This run uses the IHP SG13G2 PDK with a modified .lib file. The gates' delay, capacitance and power values were changed, so the results differ from those of the original IHP SG13G2. The other PDK files (.lef, .gds, wire RC) are unchanged.

## src/rtl/sram_rw_arbiter.sv

```systemverilog
// ---------------------------------------------------------------------------
// sram_rw_arbiter
//
// Shares one sram_rw port between two requesters: port 0 (CPU) and port 1
// (DMA). The SRAM is 8-bit async memory behind registered address/control.
// At most one operation is issued per cycle. A read->write bus turnaround
// gap keeps the 74-series tristate drivers from fighting. Each read
// response is routed back to the port that issued the read.
//
// Handshake (both ports): a request transfers in a cycle where
// pN_req_valid_i & pN_req_ready_o. While valid is high and ready is low,
// the requester holds we/addr/wdata stable. A write completes at accept and
// has no response. Read data comes back as a one-cycle pN_rsp_valid_o pulse.
//
// Configuration macro:
//   SRAM_RW_ARB_RR_EN  defined   -> round-robin between the two ports.
//                      undefined -> fixed priority, port 0 always wins.
//
// Ports:
//   clk_i, rst_i            clock (rising edge), synchronous active-high reset
//   pN_req_valid_i/we_i     port N request valid / 1=write 0=read
//   pN_req_addr_i/wdata_i   port N request address / write data
//   pN_req_ready_o          port N request accepted this cycle
//   pN_rsp_valid_o/rdata_o  port N read response pulse / registered read data
//   sram_read_o/write_o     issue strobes to sram_rw (never both high)
//   sram_addr_o/wdata_o     address / write data to sram_rw (0 when idle)
//   sram_read_valid_i       sram_rw read data valid
//   sram_rdata_i            sram_rw read data
//   err_o                   sticky: response and tag pipe disagree
// ---------------------------------------------------------------------------
module sram_rw_arbiter #(
    parameter int ADDR_W     = 14,
    parameter int DATA_W     = 8,
    parameter int RD_LATENCY = 2,
    parameter int TURNAROUND = 1
) (
    input  logic              clk_i,
    input  logic              rst_i,
    input  logic              p0_req_valid_i,
    input  logic              p0_req_we_i,
    input  logic [ADDR_W-1:0] p0_req_addr_i,
    input  logic [DATA_W-1:0] p0_req_wdata_i,
    output logic              p0_req_ready_o,
    output logic              p0_rsp_valid_o,
    output logic [DATA_W-1:0] p0_rsp_rdata_o,
    input  logic              p1_req_valid_i,
    input  logic              p1_req_we_i,
    input  logic [ADDR_W-1:0] p1_req_addr_i,
    input  logic [DATA_W-1:0] p1_req_wdata_i,
    output logic              p1_req_ready_o,
    output logic              p1_rsp_valid_o,
    output logic [DATA_W-1:0] p1_rsp_rdata_o,
    output logic              sram_read_o,
    output logic              sram_write_o,
    output logic [ADDR_W-1:0] sram_addr_o,
    output logic [DATA_W-1:0] sram_wdata_o,
    input  logic              sram_read_valid_i,
    input  logic [DATA_W-1:0] sram_rdata_i,
    output logic              err_o
);

    localparam int MASK_W = $clog2(RD_LATENCY + 1);

    logic [2:0]            turn_cnt;
    logic                  elig0, elig1;
    logic                  grant0, grant1, any_grant;
    logic                  pref;
    logic                  sel_we;
    logic [ADDR_W-1:0]     sel_addr;
    logic [DATA_W-1:0]     sel_wdata;
    logic [RD_LATENCY-1:0] tag_vld;
    logic [RD_LATENCY-1:0] tag_port;
    logic                  tail_vld, tail_port;
    logic                  rsp_hit;
    logic [MASK_W-1:0]     mask_cnt;

`ifdef SRAM_RW_ARB_RR_EN
    logic                  rr_ptr;
`endif

    // Grant and SRAM command selection
    always_comb begin
        // A write is only eligible once the turnaround gap after the last read has elapsed.
        elig0 = ~rst_i & p0_req_valid_i & (~p0_req_we_i | (turn_cnt == 3'd0));
        elig1 = ~rst_i & p1_req_valid_i & (~p1_req_we_i | (turn_cnt == 3'd0));
`ifdef SRAM_RW_ARB_RR_EN
        pref = rr_ptr;
`else
        pref = 1'b0;
`endif
        // Eligibility already excludes blocked writes, so a blocked write
        // never takes the slot away from the other port's read.
        grant0    = elig0 & (~elig1 | ~pref);
        grant1    = elig1 & ~grant0;
        any_grant = grant0 | grant1;

        sel_we    = grant1 ? p1_req_we_i    : p0_req_we_i;
        sel_addr  = grant1 ? p1_req_addr_i  : p0_req_addr_i;
        sel_wdata = grant1 ? p1_req_wdata_i : p0_req_wdata_i;

        p0_req_ready_o = grant0;
        p1_req_ready_o = grant1;
        sram_read_o    = any_grant & ~sel_we;
        sram_write_o   = any_grant & sel_we;
        sram_addr_o    = any_grant ? sel_addr  : '0;
        sram_wdata_o   = any_grant ? sel_wdata : '0;
    end

    // Turnaround counter: reloaded on every read issue, otherwise drains to 0
    always_ff @(posedge clk_i) begin
        if (rst_i) begin
            turn_cnt <= 3'd0;
        end else if (sram_read_o) begin
            turn_cnt <= 3'(TURNAROUND);
        end else if (turn_cnt != 3'd0) begin
            turn_cnt <= turn_cnt - 3'd1;
        end
    end

`ifdef SRAM_RW_ARB_RR_EN
    // After any grant the other port becomes preferred.
    always_ff @(posedge clk_i) begin
        if (rst_i) begin
            rr_ptr <= 1'b0;
        end else if (any_grant) begin
            rr_ptr <= ~grant1;
        end
    end
`endif

    // Tag pipe tracks {read issued, port} alongside the sram_rw pipeline.
    // The tail lines up with sram_read_valid_i for the same read.
    always_ff @(posedge clk_i) begin
        if (rst_i) begin
            tag_vld  <= '0;
            tag_port <= '0;
        end else begin
            tag_vld[0]  <= sram_read_o;
            tag_port[0] <= grant1;
            for (int i = 1; i < RD_LATENCY; i++) begin
                tag_vld[i]  <= tag_vld[i-1];
                tag_port[i] <= tag_port[i-1];
            end
        end
    end

    assign tail_vld  = tag_vld[RD_LATENCY-1];
    assign tail_port = tag_port[RD_LATENCY-1];
    assign rsp_hit   = sram_read_valid_i & tail_vld;

    // Response routing; the non-target port keeps its last read data.
    always_ff @(posedge clk_i) begin
        if (rst_i) begin
            p0_rsp_valid_o <= 1'b0;
            p1_rsp_valid_o <= 1'b0;
            p0_rsp_rdata_o <= '0;
            p1_rsp_rdata_o <= '0;
        end else begin
            p0_rsp_valid_o <= rsp_hit & ~tail_port;
            p1_rsp_valid_o <= rsp_hit & tail_port;
            if (rsp_hit & ~tail_port) p0_rsp_rdata_o <= sram_rdata_i;
            if (rsp_hit & tail_port)  p1_rsp_rdata_o <= sram_rdata_i;
        end
    end

    // sram_rw has no reset, so reads issued before reset can still come out
    // after it. Error checking stays masked until those reads have drained.
    always_ff @(posedge clk_i) begin
        if (rst_i) begin
            mask_cnt <= MASK_W'(RD_LATENCY);
            err_o    <= 1'b0;
        end else begin
            if (mask_cnt != '0) begin
                mask_cnt <= mask_cnt - 1'b1;
            end else if (sram_read_valid_i != tail_vld) begin
                err_o <= 1'b1;
            end
        end
    end

endmodule

```

## config.mk

```make
export PLATFORM = ihp-sg13g2
export DESIGN_NAME = sram_rw_arbiter
export DESIGN_NICKNAME = d
export VERILOG_FILES = /design/src/rtl/sram_rw_arbiter.sv
export SDC_FILE = /design/constraint.sdc
export NUM_CORES = 1
export LEC_CHECK = 0
export BUFFER_PORTS_ARGS = -buffer_cell sg13g2_buf_2
export CAP_MARGIN = 15
export CORE_UTILIZATION = 47
export CTS_BUF_LIST = sg13g2_buf_8
export DETAILED_ROUTE_END_ITERATION = 16
export LIB_FILES = /design/modified/sg13g2_stdcell_typ_1p20V_25C.lib
export PLACE_DENSITY = 0.83
export SLEW_MARGIN = 40
export SYNTH_ARGS = -nofsm -noshare
export SYNTH_HDL_FRONTEND = slang
export SYNTH_SLANG_ARGS = --single-unit
```

## constraint.sdc

```tcl
create_clock -name clk_i -period 1.91 [get_ports clk_i]
set_input_delay 0.382 -clock clk_i [delete_from_list [all_inputs] [get_ports clk_i]]
set_output_delay 0.382 -clock clk_i [all_outputs]
set_load 0.005 [all_outputs]
```

## ihp-sg13g2_excerpts/config.mk

```make
# Excerpt of ihp-sg13g2/config.mk
# The design's config.mk overrides what is set with ?=.
export DONT_USE_CELLS += \
sg13g2_lgcp_1 \
sg13g2_sighold \
sg13g2_slgcp_1 \
sg13g2_dfrbp_2
export MIN_ROUTING_LAYER    ?= Metal2
export MAX_ROUTING_LAYER    ?= Metal5
```

## ihp-sg13g2_excerpts/tech.lef

```lef
# Excerpt of ihp-sg13g2/lef/sg13g2_tech.lef
LAYER Metal1
  TYPE ROUTING ;
  DIRECTION HORIZONTAL ;
  PITCH 0.42 ;
  WIDTH 0.16 ;
END Metal1
LAYER Metal2
  TYPE ROUTING ;
  DIRECTION VERTICAL ;
  PITCH 0.48 ;
  WIDTH 0.20 ;
END Metal2
LAYER Metal3
  TYPE ROUTING ;
  DIRECTION HORIZONTAL ;
  PITCH 0.42 ;
  WIDTH 0.20 ;
END Metal3
LAYER Metal4
  TYPE ROUTING ;
  DIRECTION VERTICAL ;
  PITCH 0.48 ;
  WIDTH 0.20 ;
END Metal4
LAYER Metal5
  TYPE ROUTING ;
  DIRECTION HORIZONTAL ;
  PITCH 0.42 ;
  WIDTH 0.20 ;
END Metal5
# Excerpt of ihp-sg13g2/lef/sg13g2_stdcell.lef
SITE CoreSite
  CLASS CORE ;
  SIZE 0.48 BY 3.78 ;
END CoreSite
```

## ihp-sg13g2_excerpts/setRC.tcl

```tcl
# Excerpt of ihp-sg13g2/setRC.tcl
# kohm/um and pF/um, for estimates until the routed wires are extracted.
set_layer_rc -layer Metal2 -resistance 2.53519E-03 -capacitance 1.69121E-04
set_layer_rc -layer Metal3 -resistance 1.54329E-03 -capacitance 1.82832E-04
set_layer_rc -layer Metal4 -resistance 6.31424E-04 -capacitance 1.66454E-04
set_layer_rc -layer Metal5 -resistance 6.84051E-04 -capacitance 8.57431E-05
set_wire_rc -signal -resistance 2.07259E-03 -capacitance 1.73072E-04
set_wire_rc -clock -resistance 2.48603E-03 -capacitance 1.44812E-04
```

## ihp-sg13g2_excerpts/modified/cells.lib

```liberty
/* modified .lib (not the original values) */
/* Excerpt of the modified library that the flow read. Cells: for some kinds of gate, the type with
   the most total area after synthesis (run 1). It also covers part of the worst setup path after
   layout (run 1). Delay tables are given for some arcs of that path, cut to the rows and columns
   near its slews and loads. Of an arc's conditions, only those that set its delay on the path are
   kept. The other tables are samples, cut to their first index points. Everything else is left out.
   */
/* /design/modified/sg13g2_stdcell_typ_1p20V_25C.lib (modified) */
library (sg13g2_stdcell_typ_1p20V_25C) {
  delay_model : table_lookup;
  capacitive_load_unit (1,pf);
  leakage_power_unit : "1pW";
  time_unit : "1ns";
  voltage_unit : "1V";
  input_threshold_pct_fall : 50;
  input_threshold_pct_rise : 50;
  nom_voltage : 1.2;
  output_threshold_pct_fall : 50;
  output_threshold_pct_rise : 50;
  slew_lower_threshold_pct_fall : 20;
  slew_lower_threshold_pct_rise : 20;
  slew_upper_threshold_pct_fall : 80;
  slew_upper_threshold_pct_rise : 80;
  power_lut_template (POWER_7x7ds1) {
    variable_1 : input_transition_time;
    variable_2 : total_output_net_capacitance;
  }
  lu_table_template (TIMING_DELAY_7x7ds1) {
    variable_1 : input_net_transition;
    variable_2 : total_output_net_capacitance;
  }
  power_lut_template (passive_POWER_7x1ds1) {
    variable_1 : input_transition_time;
  }
  cell (sg13g2_a21o_2) {
    area : 14.5152;
    pin (X) {
      direction : "output";
      function : "((A1*A2)+B1)";
      max_capacitance : 0.6;
      timing () {
        related_pin : "A1";
        timing_sense : positive_unate;
        timing_type : combinational;
        when : "!B1";
        cell_fall (TIMING_DELAY_7x7ds1) {
          index_1 ("0.0186, 0.0966, 0.174");
          index_2 ("0.001, 0.0468, 0.078, 0.1296");
          values ( \
            "0.121976, 0.202027, 0.240962, 0.30243", \
            "0.15422, 0.234696, 0.273958, 0.335426", \
            "0.178197, 0.26025, 0.29964, 0.361364" \
          );
        }
      }
    }
    pin (A1) {
      direction : "input";
      capacitance : 0.00394227;
    }
    pin (A2) {
      direction : "input";
      capacitance : 0.00393364;
    }
    pin (B1) {
      direction : "input";
      capacitance : 0.003738;
    }
  }
  cell (sg13g2_a21oi_1) {
    area : 9.072;
    cell_leakage_power : 109.898;
    pin (Y) {
      direction : "output";
      function : "!((A1*A2)+B1)";
      max_capacitance : 0.3;
    }
    pin (A1) {
      direction : "input";
      capacitance : 0.00409893;
    }
    pin (A2) {
      direction : "input";
      capacitance : 0.00414731;
    }
    pin (B1) {
      direction : "input";
      capacitance : 0.00391447;
    }
  }
  cell (sg13g2_and3_1) {
    area : 12.7008;
    cell_leakage_power : 140.796;
    pin (X) {
      direction : "output";
      function : "(A*B*C)";
      max_capacitance : 0.3;
      timing () {
        related_pin : "A";
        timing_sense : positive_unate;
        timing_type : combinational;
        cell_rise (TIMING_DELAY_7x7ds1) {
          index_1 ("0.0186, 0.0966");
          index_2 ("0.001, 0.0234, 0.039");
          values ( \
            "0.0872034, 0.160543, 0.203187", \
            "0.118049, 0.191883, 0.234807" \
          );
        }
      }
    }
    pin (A) {
      direction : "input";
      capacitance : 0.00357537;
    }
    pin (B) {
      direction : "input";
      capacitance : 0.00354532;
    }
    pin (C) {
      direction : "input";
      capacitance : 0.0035567;
    }
  }
  cell (sg13g2_buf_1) {
    area : 7.2576;
    pin (X) {
      direction : "output";
      function : "A";
      max_capacitance : 0.3;
      timing () {
        related_pin : "A";
        timing_sense : positive_unate;
        timing_type : combinational;
        cell_fall (TIMING_DELAY_7x7ds1) {
          index_1 ("0.0966, 0.174");
          index_2 ("0.001, 0.0234, 0.039");
          values ( \
            "0.144463, 0.24021, 0.299274", \
            "0.178161, 0.276254, 0.335502" \
          );
        }
      }
    }
    pin (A) {
      direction : "input";
      capacitance : 0.00325928;
    }
  }
  cell (sg13g2_buf_8) {
    area : 23.5872;
    cell_leakage_power : 741.178;
    pin (X) {
      direction : "output";
      function : "A";
      max_capacitance : 2.4;
    }
    pin (A) {
      direction : "input";
      capacitance : 0.0123347;
    }
  }
  cell (sg13g2_dfrbpq_1) {
    area : 48.9888;
    cell_leakage_power : 347.151;
    pin (Q) {
      direction : "output";
      function : "IQ";
      max_capacitance : 0.3;
    }
    pin (CLK) {
      direction : "input";
      capacitance : 0.00296356;
      internal_power () {
        rise_power (passive_POWER_7x1ds1) {
          index_1 ("0.0186, 0.0966");
          values ( \
            "0.013698, 0.013219" \
          );
        }
      }
    }
    pin (D) {
      direction : "input";
      capacitance : 0.00151899;
    }
    pin (RESET_B) {
      direction : "input";
      capacitance : 0.00544273;
    }
    ff (IQ,IQN) {
      clear : "RESET_B'";
      clocked_on : "CLK";
      next_state : "D";
    }
  }
  cell (sg13g2_dfrbpq_2) {
    area : 50.8032;
    pin (Q) {
      direction : "output";
      function : "IQ";
      max_capacitance : 0.6;
      timing () {
        related_pin : "CLK";
        timing_sense : non_unate;
        timing_type : rising_edge;
        cell_fall (TIMING_DELAY_7x7ds1) {
          index_1 ("0.0186, 0.0966");
          index_2 ("0.001, 0.0468, 0.078");
          values ( \
            "0.250194, 0.343754, 0.396342", \
            "0.306559, 0.400011, 0.452657" \
          );
        }
      }
    }
    pin (CLK) {
      direction : "input";
      capacitance : 0.00297359;
    }
    pin (D) {
      direction : "input";
      capacitance : 0.00152291;
    }
    pin (RESET_B) {
      direction : "input";
      capacitance : 0.00548987;
    }
    ff (IQ,IQN) {
      clear : "RESET_B'";
      clocked_on : "CLK";
      next_state : "D";
    }
  }
  cell (sg13g2_inv_1) {
    area : 5.4432;
    cell_leakage_power : 39.062;
    pin (Y) {
      direction : "output";
      function : "!(A)";
      max_capacitance : 0.3;
      timing () {
        related_pin : "A";
        timing_sense : negative_unate;
        timing_type : combinational;
        cell_rise (TIMING_DELAY_7x7ds1) {
          index_1 ("0.0186, 0.0966, 0.174");
          index_2 ("0.001, 0.0234, 0.039");
          values ( \
            "0.0220042, 0.0908397, 0.137107", \
            "0.0426217, 0.136296, 0.184406", \
            "0.0529215, 0.172302, 0.226024" \
          );
        }
      }
    }
    pin (A) {
      direction : "input";
      capacitance : 0.0030395;
    }
  }
  cell (sg13g2_nand2_1) {
    area : 7.2576;
    cell_leakage_power : 47.9349;
    pin (Y) {
      direction : "output";
      function : "!(A*B)";
      max_capacitance : 0.3;
      internal_power () {
        related_pin : "B";
        rise_power (POWER_7x7ds1) {
          index_1 ("0.0186, 0.0966");
          index_2 ("0.001, 0.0234, 0.039");
          values ( \
            "0.00226342, 0.00243461, 0.00240597", \
            "0.00208641, 0.00227666, 0.00228269" \
          );
        }
      }
    }
    pin (A) {
      direction : "input";
      capacitance : 0.00383829;
    }
    pin (B) {
      direction : "input";
      capacitance : 0.0039609;
    }
  }
  cell (sg13g2_nand3_1) {
    area : 9.072;
    pin (Y) {
      direction : "output";
      function : "!(A*B*C)";
      max_capacitance : 0.3;
      timing () {
        related_pin : "A";
        timing_sense : negative_unate;
        timing_type : combinational;
        cell_rise (TIMING_DELAY_7x7ds1) {
          index_1 ("0.0186, 0.0966");
          index_2 ("0.001, 0.0234, 0.039");
          values ( \
            "0.0274119, 0.0956443, 0.14191", \
            "0.0527448, 0.141634, 0.189387" \
          );
        }
      }
    }
    pin (A) {
      direction : "input";
      capacitance : 0.00383009;
    }
    pin (B) {
      direction : "input";
      capacitance : 0.00400262;
    }
    pin (C) {
      direction : "input";
      capacitance : 0.0039623;
    }
  }
  cell (sg13g2_nor2_1) {
    area : 7.2576;
    cell_leakage_power : 52.2418;
    pin (Y) {
      direction : "output";
      function : "!(A+B)";
      max_capacitance : 0.3;
      timing () {
        related_pin : "A";
        timing_sense : negative_unate;
        timing_type : combinational;
        cell_rise (TIMING_DELAY_7x7ds1) {
          index_1 ("0.0186, 0.0966");
          index_2 ("0.001, 0.0234");
          values ( \
            "0.050757, 0.20923", \
            "0.0793888, 0.246888" \
          );
        }
      }
    }
    pin (A) {
      direction : "input";
      capacitance : 0.00450021;
    }
    pin (B) {
      direction : "input";
      capacitance : 0.00432021;
    }
  }
  cell (sg13g2_o21ai_1) {
    area : 9.072;
    cell_leakage_power : 86.1152;
    pin (Y) {
      direction : "output";
      function : "!((A1+A2)*B1)";
      max_capacitance : 0.3;
      timing () {
        related_pin : "B1";
        timing_sense : negative_unate;
        timing_type : combinational;
        when : "(!A1 * A2)";
        cell_fall (TIMING_DELAY_7x7ds1) {
          index_1 ("0.0186, 0.0966");
          index_2 ("0.001, 0.0234, 0.039");
          values ( \
            "0.0427455, 0.175589, 0.265559", \
            "0.0718462, 0.230867, 0.32219" \
          );
        }
      }
      internal_power () {
        related_pin : "B1";
        rise_power (POWER_7x7ds1) {
          index_1 ("0.0186, 0.0966");
          index_2 ("0.001, 0.0234, 0.039");
          values ( \
            "0.00298622, 0.00389179, 0.00387835", \
            "0.00271579, 0.0034756, 0.00354432" \
          );
        }
      }
    }
    pin (A1) {
      direction : "input";
      capacitance : 0.00505732;
    }
    pin (A2) {
      direction : "input";
      capacitance : 0.0050109;
    }
    pin (B1) {
      direction : "input";
      capacitance : 0.00481445;
    }
  }
  cell (sg13g2_or3_2) {
    area : 14.5152;
    cell_leakage_power : 112.454;
    pin (X) {
      direction : "output";
      function : "(A+B+C)";
      max_capacitance : 0.6;
      timing () {
        related_pin : "A";
        timing_sense : positive_unate;
        timing_type : combinational;
        cell_fall (TIMING_DELAY_7x7ds1) {
          index_1 ("0.0186, 0.0966");
          index_2 ("0.001, 0.0468");
          values ( \
            "0.304137, 0.469242", \
            "0.353777, 0.519958" \
          );
        }
      }
    }
    pin (A) {
      direction : "input";
      capacitance : 0.00292183;
    }
    pin (B) {
      direction : "input";
      capacitance : 0.00284934;
    }
    pin (C) {
      direction : "input";
      capacitance : 0.00270828;
    }
  }
  cell (sg13g2_tiehi) {
    area : 7.2576;
    cell_leakage_power : 49.3562;
    pin (L_HI) {
      direction : "output";
      function : "1";
    }
  }
  cell (sg13g2_xor2_1) {
    area : 14.5152;
    cell_leakage_power : 153.398;
    pin (X) {
      direction : "output";
      function : "(A^B)";
      max_capacitance : 0.3;
      timing () {
        related_pin : "A";
        timing_sense : non_unate;
        timing_type : combinational;
        cell_rise (TIMING_DELAY_7x7ds1) {
          index_1 ("0.0186, 0.0966, 0.174");
          index_2 ("0.001, 0.0234, 0.039");
          values ( \
            "0.0704714, 0.2288, 0.33724", \
            "0.104808, 0.26852, 0.377312", \
            "0.12582, 0.301956, 0.411659" \
          );
        }
      }
    }
    pin (A) {
      direction : "input";
      capacitance : 0.00649216;
    }
    pin (B) {
      direction : "input";
      capacitance : 0.00580324;
    }
  }
}
```

# results with the modified .lib
Word-level counts from Yosys, hierarchy flattened. Index checks and enable logic that the tools add are counted.

Bits in registers: 28. Input port bits: 59. Output and inout bits: 45. Word-level logic and storage cells: 46.

$add $sub $neg: 2. Equality and inequality tests: 1. Mux-type cells: 7. Bitwise operators: 20. Reductions and logical operators: 6.

Operators with widths (count): 14-bit 2-to-1 mux (2); 8-bit 2-to-1 mux (2); 1-bit bitwise AND (10); 1-bit inverter (7); 2-bit nonzero test (2); 3-bit zero test (1); 1-bit 2-to-1 mux (3); 1-bit OR (3); 3-bit nonzero test (1); 3-bit by 1-bit subtractor with 3-bit output, second input constant (1); 2-bit AND reduction (1); 2-bit OR reduction (1); 2-bit by 1-bit subtractor with 2-bit output, second input constant (1); 1-bit != test (1).

Logic depth before layout (Yosys ltp). Gate-level depths: netlist (run 1).

Word-level depth: 9. Depth in mapped cells: 6. Depth with buffers taken out: 4.

Least setup slack after synthesis (run 1). No wires, ideal clock.

Kind: register to output. Start: register turn_cnt[0]. End: output sram_addr_o[10]. Data arrival time: 1.403 ns. Required time: 1.528 ns. Slack: 0.125 ns. Stages on the path, launching flop included: 7. Buffers on the path: 2. Cell sequence: dfrbpq_1 > or3_2 > a21o_1 > buf_4 > buf_4 > nand2_1 > o21ai_1.

Word-level cells in the longest chain between the ends: 7. Elaborated cells on any way between the ends: 10. Those cells by class: mux: 2; bitwise: 7; reduce/logical: 1.

RTL lines: start: declaration (line 64) `logic [2:0] turn_cnt;`; start signal: assignment (line 114) `turn_cnt <= 3'(TURNAROUND);`; start signal: assignment (line 116) `turn_cnt <= turn_cnt - 3'd1;`; 3-bit zero test (*) (line 84, 85); 1-bit OR (line 84) `elig0 = ~rst_i & p0_req_valid_i & (~p0_req_we_i | (turn_cnt == 3'd0));`; 1-bit bitwise AND (line 84); 1-bit inverter (line 94) `grant1 = elig1 & ~grant0;`; 1-bit bitwise AND (line 94); 14-bit 2-to-1 mux or 1-bit OR (tied branches) (line 98, 95); 14-bit 2-to-1 mux (*) (line 105) `sram_addr_o = any_grant ? sel_addr : '0;`; end: declaration (line 55) `output logic [ADDR_W-1:0] sram_addr_o,`.

Every way passes the cells marked *; elsewhere a longest branch is shown, timed or not.

Final worst setup path (run 1).
Start: register turn_cnt[2]. End: output sram_read_o.

Word-level cells in the longest chain between the ends: 8. Elaborated cells on any way between the ends: 11. Those cells by class: mux: 1; bitwise: 9; reduce/logical: 1.

RTL lines: 3-bit zero test (*) (line 84, 85); 1-bit OR (line 84); 1-bit bitwise AND (line 84); 1-bit inverter (line 94); 1-bit bitwise AND (line 94); 1-bit 2-to-1 mux (line 97) `sel_we = grant1 ? p1_req_we_i : p0_req_we_i;`; 1-bit inverter (line 103) `sram_read_o = any_grant & ~sel_we;`; 1-bit bitwise AND (*) (line 103); end: declaration (line 53) `output logic sram_read_o,`.

Marked as above.

The excerpt's cells in the synthesized netlist (run 1).
Instances and area: dfrbpq_1 (count 28, area 1371.7 sq um); nand2_1 (count 56, area 406.4 sq um); o21ai_1 (count 26, area 235.9 sq um); a21oi_1 (count 19, area 172.4 sq um); nor2_1 (count 12, area 87.1 sq um); buf_8 (count 3, area 70.8 sq um); buf_1 (count 9, area 65.3 sq um); inv_1 (count 7, area 38.1 sq um); nand3_1 (count 2, area 18.1 sq um); or3_2 (count 1, area 14.5 sq um); xor2_1 (count 1, area 14.5 sq um); and3_1 (count 1, area 12.7 sq um); tiehi (count 1, area 7.3 sq um); other types (10) (count 40, area 486.2 sq um); all cells (count 206, area 3001.0 sq um).

Worst setup path after layout (run 1), arc by arc. Extracted parasitics: loads include the wires, and delays are computed at the effective capacitance, not at the whole load.

Kind: register to output. Launch clock arrival: 0.2799 ns.

Arcs: dfrbpq_2 (pins CLK->Q, edge in and out rise->fall, wire delay to the input 0.0000 ns, input slew 0.0516 ns, load 0.0118 pF, cell delay 0.2959 ns); or3_2 (pins A->X, edge in and out fall->fall, wire delay to the input 0.0002 ns, input slew 0.0471 ns, load 0.0191 pF, cell delay 0.3875 ns); buf_1 (pins A->X, edge in and out fall->fall, wire delay to the input 0.0002 ns, input slew 0.1169 ns, load 0.0104 pF, cell delay 0.1936 ns); a21o_2 (pins A1->X, edge in and out fall->fall, wire delay to the input 0.0001 ns, input slew 0.0727 ns, load 0.0643 pF, cell delay 0.2462 ns); buf_8 (pins A->X, edge in and out fall->fall, wire delay to the input 0.0005 ns, input slew 0.1241 ns, load 0.0106 pF, cell delay 0.1900 ns); nand3_1 (pins A->Y, edge in and out fall->rise, wire delay to the input 0.0001 ns, input slew 0.0400 ns, load 0.0100 pF, cell delay 0.0639 ns); o21ai_1 (pins B1->Y, edge in and out rise->fall, wire delay to the input 0.0001 ns, input slew 0.0716 ns, load 0.0079 pF, cell delay 0.1087 ns); buf_2 (pins A->X, edge in and out fall->fall, wire delay to the input 0.0001 ns, input slew 0.1368 ns, load 0.0079 pF, cell delay 0.2016 ns).

Data arrival time: 1.9688 ns. Required time: 1.5280 ns. Slack: -0.4408 ns.

# results with the modified .lib
==> results of run 1 <==
layer usage:
metal / GRT usage (%) / wire length (um) / vias up
Metal4: 0 / 148 / 0
Metal5: 0 / 0 / -
Metal3: 13.7 / 3770 / 27
Metal2: 20.3 / 4030 / 774
Metal1: - / - / 995
final cells by class:
cell class	instances	area [um2]
timing repair buffer	140	1380
clock buffer	5	118
multi-input combinational	154	1420
tie	28	203
sequential	28	1380
inverter	7	38.1
fill	279	1450
critical path: cells and delay by family, from the launching register on:
kind,cells,cell delay [ns]
simple gates,2,0.45
compound gates,2,0.36
buf+inv,3,0.58
flops,1,0.30
path summary, 6_finish.rpt:
path                                          startpoint                             end  slack, ns  cells after the start
worst min register to register    tag_port[0]$_SDFF_PP0_          tag_port[1]$_SDFF_PP0_       0.40                      1
worst min-delay path                     sram_rdata_i[6]  p1_rsp_rdata_o[6]$_SDFFE_PP0P_       0.36                      3
worst max-delay path            turn_cnt[2]$_SDFFE_PP0P_                     sram_read_o      -0.44                      7
worst max register to register  turn_cnt[2]$_SDFFE_PP0P_        turn_cnt[0]$_SDFFE_PP0P_       0.10                      7
cells by family (layout without fill, tap and decap cells):
family          after synthesis  in the layout  synth area share (%)
xor+xnor                      1              1                 0.484
compound gates               49             49                  15.3
other cells                   1             28                 0.242
flops                        28             28                  45.7
simple gates                104            104                  30.5
buf+inv                      23            152                  7.74
stage by stage:
step / worst slack [ns] / hold slack, ns
finish: -0.441 / 0.357
global route: -0.571 / 0.346
CTS: -0.410 / 0.343
detailed placement: -0.0983 / 0.384
global placement: -0.0433 / 0.371
floorplan: 0.125 / 0.366
repair_timing:
item | CTS | global route
setup buffers | 2 | 2
endpoints found under the setup margin | 26 | 26
gates resized for setup | 8 | 16
pin swaps | 10 | 21
state kept, by name (all words and copies together), names as in the netlist:
name / count
err_o: 1
mask_cnt: 2
p0_rsp_rdata_o: 8
p0_rsp_valid_o: 1
p1_rsp_rdata_o: 8
p1_rsp_valid_o: 1
tag_port: 2
tag_vld: 2
turn_cnt: 3
placed cells by master, fill, tap and decap left out, drive strengths merged:
cell / instances
nand2: 57
tiehi: 28
nand3: 2
nor2b: 2
nor2: 12
nor4: 3
xor2: 1
buf: 145
inv: 7
a22oi: 1
nor3: 3
o21ai: 26
nand3b: 22
or3: 1
a21oi: 20
dfrbpq: 28
and3: 1
or2: 1
a21o: 2
report_power, final:
group	switching [mW]	internal, mW
Sequential	0.00535	0.997
Combinational	0.111	0.132
Clock	0.141	0.225
==> results.yml, run 1 <==
outcome:
  outcome: "finished, violations left"
  violations: "negative setup slack"
grt:
  grt_usage_pct: 8.32
  initial_antenna_violation_count: 0
  grt_max_degree: 9
  grt_pass1_vias: 1898
  wire_length_of_the_first_global_routing_pass_um: 12000
  residual_overflow_from_global_routing: 0
timing:
  worst_pin_slew_ns: 0.425
  fin_skew_ns: 0.00151
  drv_fanout: 0
  rsz_0062_raised_after_global_routing: "true"
  finalWorstSetupSlack_ns: -0.441
  max_clock_freq_mhz: 425
  period_share_pct: 123
  timing.final.setup_violations: 26
  finalSetupTns_ns: -10.01
  min_period_ns: 2.35
  drv_slew: 0
  relSlewSlack_pct: 83.1
  report.final.hold_viol_count: 0
cells_and_area:
  finish.cell_count_without_fillers: 362
  drive_gt1_share_pct: 38.7
  finish.net_count: 423
  design_area_final_mm2: 0.00453
  finalCoreUtilization_pct: 75.7
  antenna_cells: 0
  area.growth.synth_to_final_pct: 51.1
synth:
  ys.flop_type: "sg13g2_dfrbpq_1"
  avgSynthCellArea_um2: 14.6
  netlist_instances: 206
  synthMostInstantiatedCell: "sg13g2_nand2_1"
  synthDistinctLibCells: 23
  synth_area_leaders: "sg13g2_dfrbpq_1, sg13g2_nand2_1, sg13g2_nand3b_1, sg13g2_o21ai_1, sg13g2_a21oi_1"
  ys_seq_elements: 28
  sequential_area_share_after_synthesis_pct: 45.7
  netlist.area_leader.share_pct: 45.7
  synthDominantAreaCellType: "sg13g2_dfrbpq_1"
  syn_std_cell_area_mm2: 0.00300
  synthTopCellsByCount: "sg13g2_nand2_1, sg13g2_dfrbpq_1, sg13g2_o21ai_1, sg13g2_nand3b_1, sg13g2_a21oi_1"
  yosys_warnings: 1
floorplanning:
  placement_rows: 20
  fp.coreArea_mm2: 0.00599
  die_width_um: 115
  initial_core_util_pct: 50.1
  die_y_um: 115
  die_area_mm2: 0.0132
  well_tap_count: 0
  ioPinCount: 104
placement:
  dp_hpwl_um: 6640
  dpl-instance-area_mm2: 0.00425
  io_buffers: 103
  placed_cells: 353
  gpl.final_weighted_congestion: 0.606
route:
  detail_route.drc_violations: 0
  wire_per_inst_um: 22.0
  post_drt_via_cell_ratio: 4.96
  detailedRoute.firstIterationViolations: 96
  postRouteAntennaNets: 0
  num_vias: 1796
  wirelength_um: 7950
  first_pass_iteration_count_of_the_detailed_router: 4
clock_tree:
  clock_tree.htree_level_count: 2
  clkSlewWorstSetupHoldPaths_ns: 0.05
  post_cts_hold_buffer_count: 0
  cts-root-buf: "sg13g2_buf_8"
  tritoncts_num_sinks: 28
  clock_tree_from_tritoncts: "built"
  cts-root-to-sink-buffers: 2
  clk_latency_ns: 0.28
  inserted_clock_buffers: 5
setup_path:
  crit_type: "reg -> out"
  path_cells: "or3_2, buf_1, a21o_2, buf_8, nand3_1, o21ai_1, buf_2"
  timing.critical_path.required_ns: 1.53
  endpoint_kind: "primary output"
  critPathMaxFanout: 6
  cp_slowest_stage_delay_ns: 0.39
  cp_slowest_cell: "sg13g2_or3_2"
  worstPathArrival_ns: 1.97
  setup.worst_path.start_class: "flip-flop"
hold_path:
  worst_hold_path_type: "in -> reg"
power:
  power.leakage_nw: 109
  total_power_mw: 1.61
  worst_ir_drop_vdd_mv: 4.19
  power_density_mw_per_mm2: 355
run:
  maxCapViolations: 0
No activity file was read; power rests on OpenSTA's default activity.
==> inputs of run 2 (changes only) <==
--- a/config.mk
+++ b/config.mk
@@ -7,11 +7,14 @@
 export LEC_CHECK = 0
 export BUFFER_PORTS_ARGS = -buffer_cell sg13g2_buf_2
 export CAP_MARGIN = 15
-export CORE_UTILIZATION = 47
+export CELL_PAD_IN_SITES_DETAIL_PLACEMENT = 0
+export CELL_PAD_IN_SITES_GLOBAL_PLACEMENT = 2
+export CORE_UTILIZATION = 27
 export CTS_BUF_LIST = sg13g2_buf_8
 export DETAILED_ROUTE_END_ITERATION = 16
+export HOLD_SLACK_MARGIN = 0.15
 export LIB_FILES = /design/modified/sg13g2_stdcell_typ_1p20V_25C.lib
-export PLACE_DENSITY = 0.83
+export PLACE_DENSITY_LB_ADDON = 0.1
 export SLEW_MARGIN = 40
 export SYNTH_ARGS = -nofsm -noshare
 export SYNTH_HDL_FRONTEND = slang
# results with the modified .lib
==> run 2 against run 1 <==
Effect of this change:
- the run still ends with negative setup slack unresolved
- largest cell class unchanged
- wire length rose by 2.2%
- worst setup slack improved by 0.062 ns
- clock power rose by 1%
- clock skew fell by 0.00057 ns
==> results.yml, run 2 (synthesis results as in run 1) <==
outcome:
  outcome: "finished, violations left"
  violations: "negative setup slack"
cells_and_area:
  commonest_non_fill_non_tap_cell_in_the_layout: "sg13g2_buf_2"
  antenna_cells: 0
  finalCoreUtilization_pct: 41.9
  design_area_final_mm2: 0.00449
  drive_gt1_share_pct: 35.1
  mostFrequentLayoutCells: "sg13g2_buf_2, sg13g2_nand2_1, sg13g2_buf_1"
  finish.net_count: 431
  reg_top3: "p0_rsp_rdata_o (8), p1_rsp_rdata_o (8), turn_cnt (3)"
  area.growth.synth_to_final_pct: 49.8
floorplanning:
  die_y_um: 140
  ioPinCount: 104
  die_area_mm2: 0.0197
  fp.coreArea_mm2: 0.0107
  initial_core_util_pct: 28.0
  well_tap_count: 0
  placement_rows: 27
  die_width_um: 140
timing:
  period_share_pct: 120
  report.final.hold_viol_count: 0
  relSlewSlack_pct: 83.9
  finalSetupTns_ns: -8.14
  max_clock_freq_mhz: 437
  drv_slew: 0
  rsz_0062_raised_after_global_routing: "true"
  fin_skew_ns: 0.000941
  finalWorstSetupSlack_ns: -0.379
  drv_fanout: 0
  min_period_ns: 2.29
  worst_pin_slew_ns: 0.403
  timing.final.setup_violations: 25
grt:
  grtUsagemetal3_pct: 9.75
  initial_antenna_violation_count: 0
  residual_overflow_from_global_routing: 0
  grt_max_degree: 9
  grt_pass1_vias: 1975
  use_metal4_pct: 0
  grt_usage_pct: 5.68
  grt_use_metal2_pct: 13.4
  wire_length_of_the_first_global_routing_pass_um: 12400
  globalRoute.busiestLayer: "Metal2"
power:
  cell_internal_power_mw: 1.34
  total_power_mw: 1.60
  power.net_switching_uw: 256
  clock_power_share_pct: 23.1
  netSwitchingFraction_pct: 16.0
  seqPwrFrac_pct: 62.6
  worst_ir_drop_vdd_mv: 3.92
  logic_gate_share_of_total_power_pct: 14.2
  power.leakage_nw: 350
  power_density_mw_per_mm2: 356
setup_path:
  worstPathArrival_ns: 1.91
  worst_r2r_path_depth: 6
  endpoint_kind: "primary output"
  crit_type: "reg -> out"
  setup.worst_path.start_class: "flip-flop"
  critPathMaxFanout: 7
  reg2reg_setup_slack_ns: 0.17
  timing.critical_path.required_ns: 1.53
clock_tree:
  clock_tree_from_tritoncts: "built"
  cts-root-buf: "sg13g2_buf_8"
  clkSlewWorstSetupHoldPaths_ns: 0.05
  tritoncts_num_sinks: 28
  clk_latency_ns: 0.28
  inserted_clock_buffers: 5
  clock_tree.htree_level_count: 2
  cts-root-to-sink-buffers: 2
hold_path:
  worst_hold_path_type: "in -> reg"
  hold-path-cell-count: 3
placement:
  dp_hpwl_um: 6920
  gpl.final_weighted_congestion: 0.557
  pre_cts_slack_ns: -0.176
  dpl-instance-area_mm2: 0.00427
  io_buffers: 103
route:
  wirelength_um: 8130
  num_vias: 1757
  wire_per_inst_um: 22.0
  postRouteAntennaNets: 0
  detailedRoute.firstIterationViolations: 97
  first_pass_iteration_count_of_the_detailed_router: 4
  detail_route.drc_violations: 0
  post_drt_via_cell_ratio: 4.75
run:
  maxCapViolations: 0
==> run 2: cell count changes in the layout (fill, tap and decap cells not counted) <==
cell             previous run  this run
sg13g2_buf_1               18        30
sg13g2_buf_8               14         8
sg13g2_nand2_1             52        56
sg13g2_nand2_2              5         1
sg13g2_buf_4                2         5
sg13g2_buf_2              111       110
sg13g2_dfrbpq_1            26        27
sg13g2_dfrbpq_2             2         1
sg13g2_nor2_1              10        11
sg13g2_nor2_2               2         1
==> run 2: final cells by class <==
class                      count  area (um2)
tie                           28         203
clock buffer                   5         118
timing repair buffer         148        1360
fill                         707        6230
multi-input combinational    154        1400
inverter                       7        38.1
sequential                    28        1370
==> run 2: worst paths after layout <==
check / from / to
worst max register to register: turn_cnt[0]$_SDFFE_PP0P_ / turn_cnt[1]$_SDFFE_PP0P_
worst min register to register: tag_vld[0]$_SDFF_PP0_ / tag_vld[1]$_SDFF_PP0_
worst max-delay path: turn_cnt[0]$_SDFFE_PP0P_ / sram_addr_o[3]
worst min-delay path: sram_rdata_i[4] / p1_rsp_rdata_o[4]$_SDFFE_PP0P_
==> run 2: layer usage <==
layer	routed length, um	up-vias
Metal5	0	-
Metal2	4290	738
Metal1	-	1015
Metal4	15	0
Metal3	3820	4
==> run 2: worst max-delay path, cell delays in order (launching register included) <==
cell and delay (ns):
sg13g2_dfrbpq_1 0.28, sg13g2_or3_2 0.42, sg13g2_a21oi_2 0.24, sg13g2_buf_2 0.27, sg13g2_nand3b_1 0.12, sg13g2_o21ai_1 0.09
sg13g2_buf_2 0.21
==> run 2: per-stage QoR <==
step                hold WS, ns  std cells
floorplan                 0.366        233
global placement          0.367        359
detailed placement        0.370        359
CTS                       0.347        368
global route              0.350        370
finish                    0.360        370
==> run 2: power groups by stage <==
| stage | Clock [mW] | Sequential (mW) | Combinational (mW) |
|---|---|---|---|
| 6_report | 0.370 | 1.00 | 0.228 |
| 5_1_grt | 0.407 | 1.00 | 0.250 |
| 4_1_cts | 0.384 | 1.00 | 0.228 |
| 3_5_place_dp | 0 | 1.02 | 0.217 |
| 3_3_place_gp | 0 | 1.02 | 0.217 |
| 2_1_floorplan | 0 | 1.02 | 0.108 |
==> run 2: timing repair <==
| action | 4_1_cts | 5_1_grt |
|---|---|---|
| pin swaps | 10 | 5 |
| endpoints found under the setup margin | 26 | 26 |
| hold buffers | 0 | 0 |
| gates resized for setup | 7 | 2 |
| setup buffers | 4 | 2 |
| gates cloned | 0 | 0 |
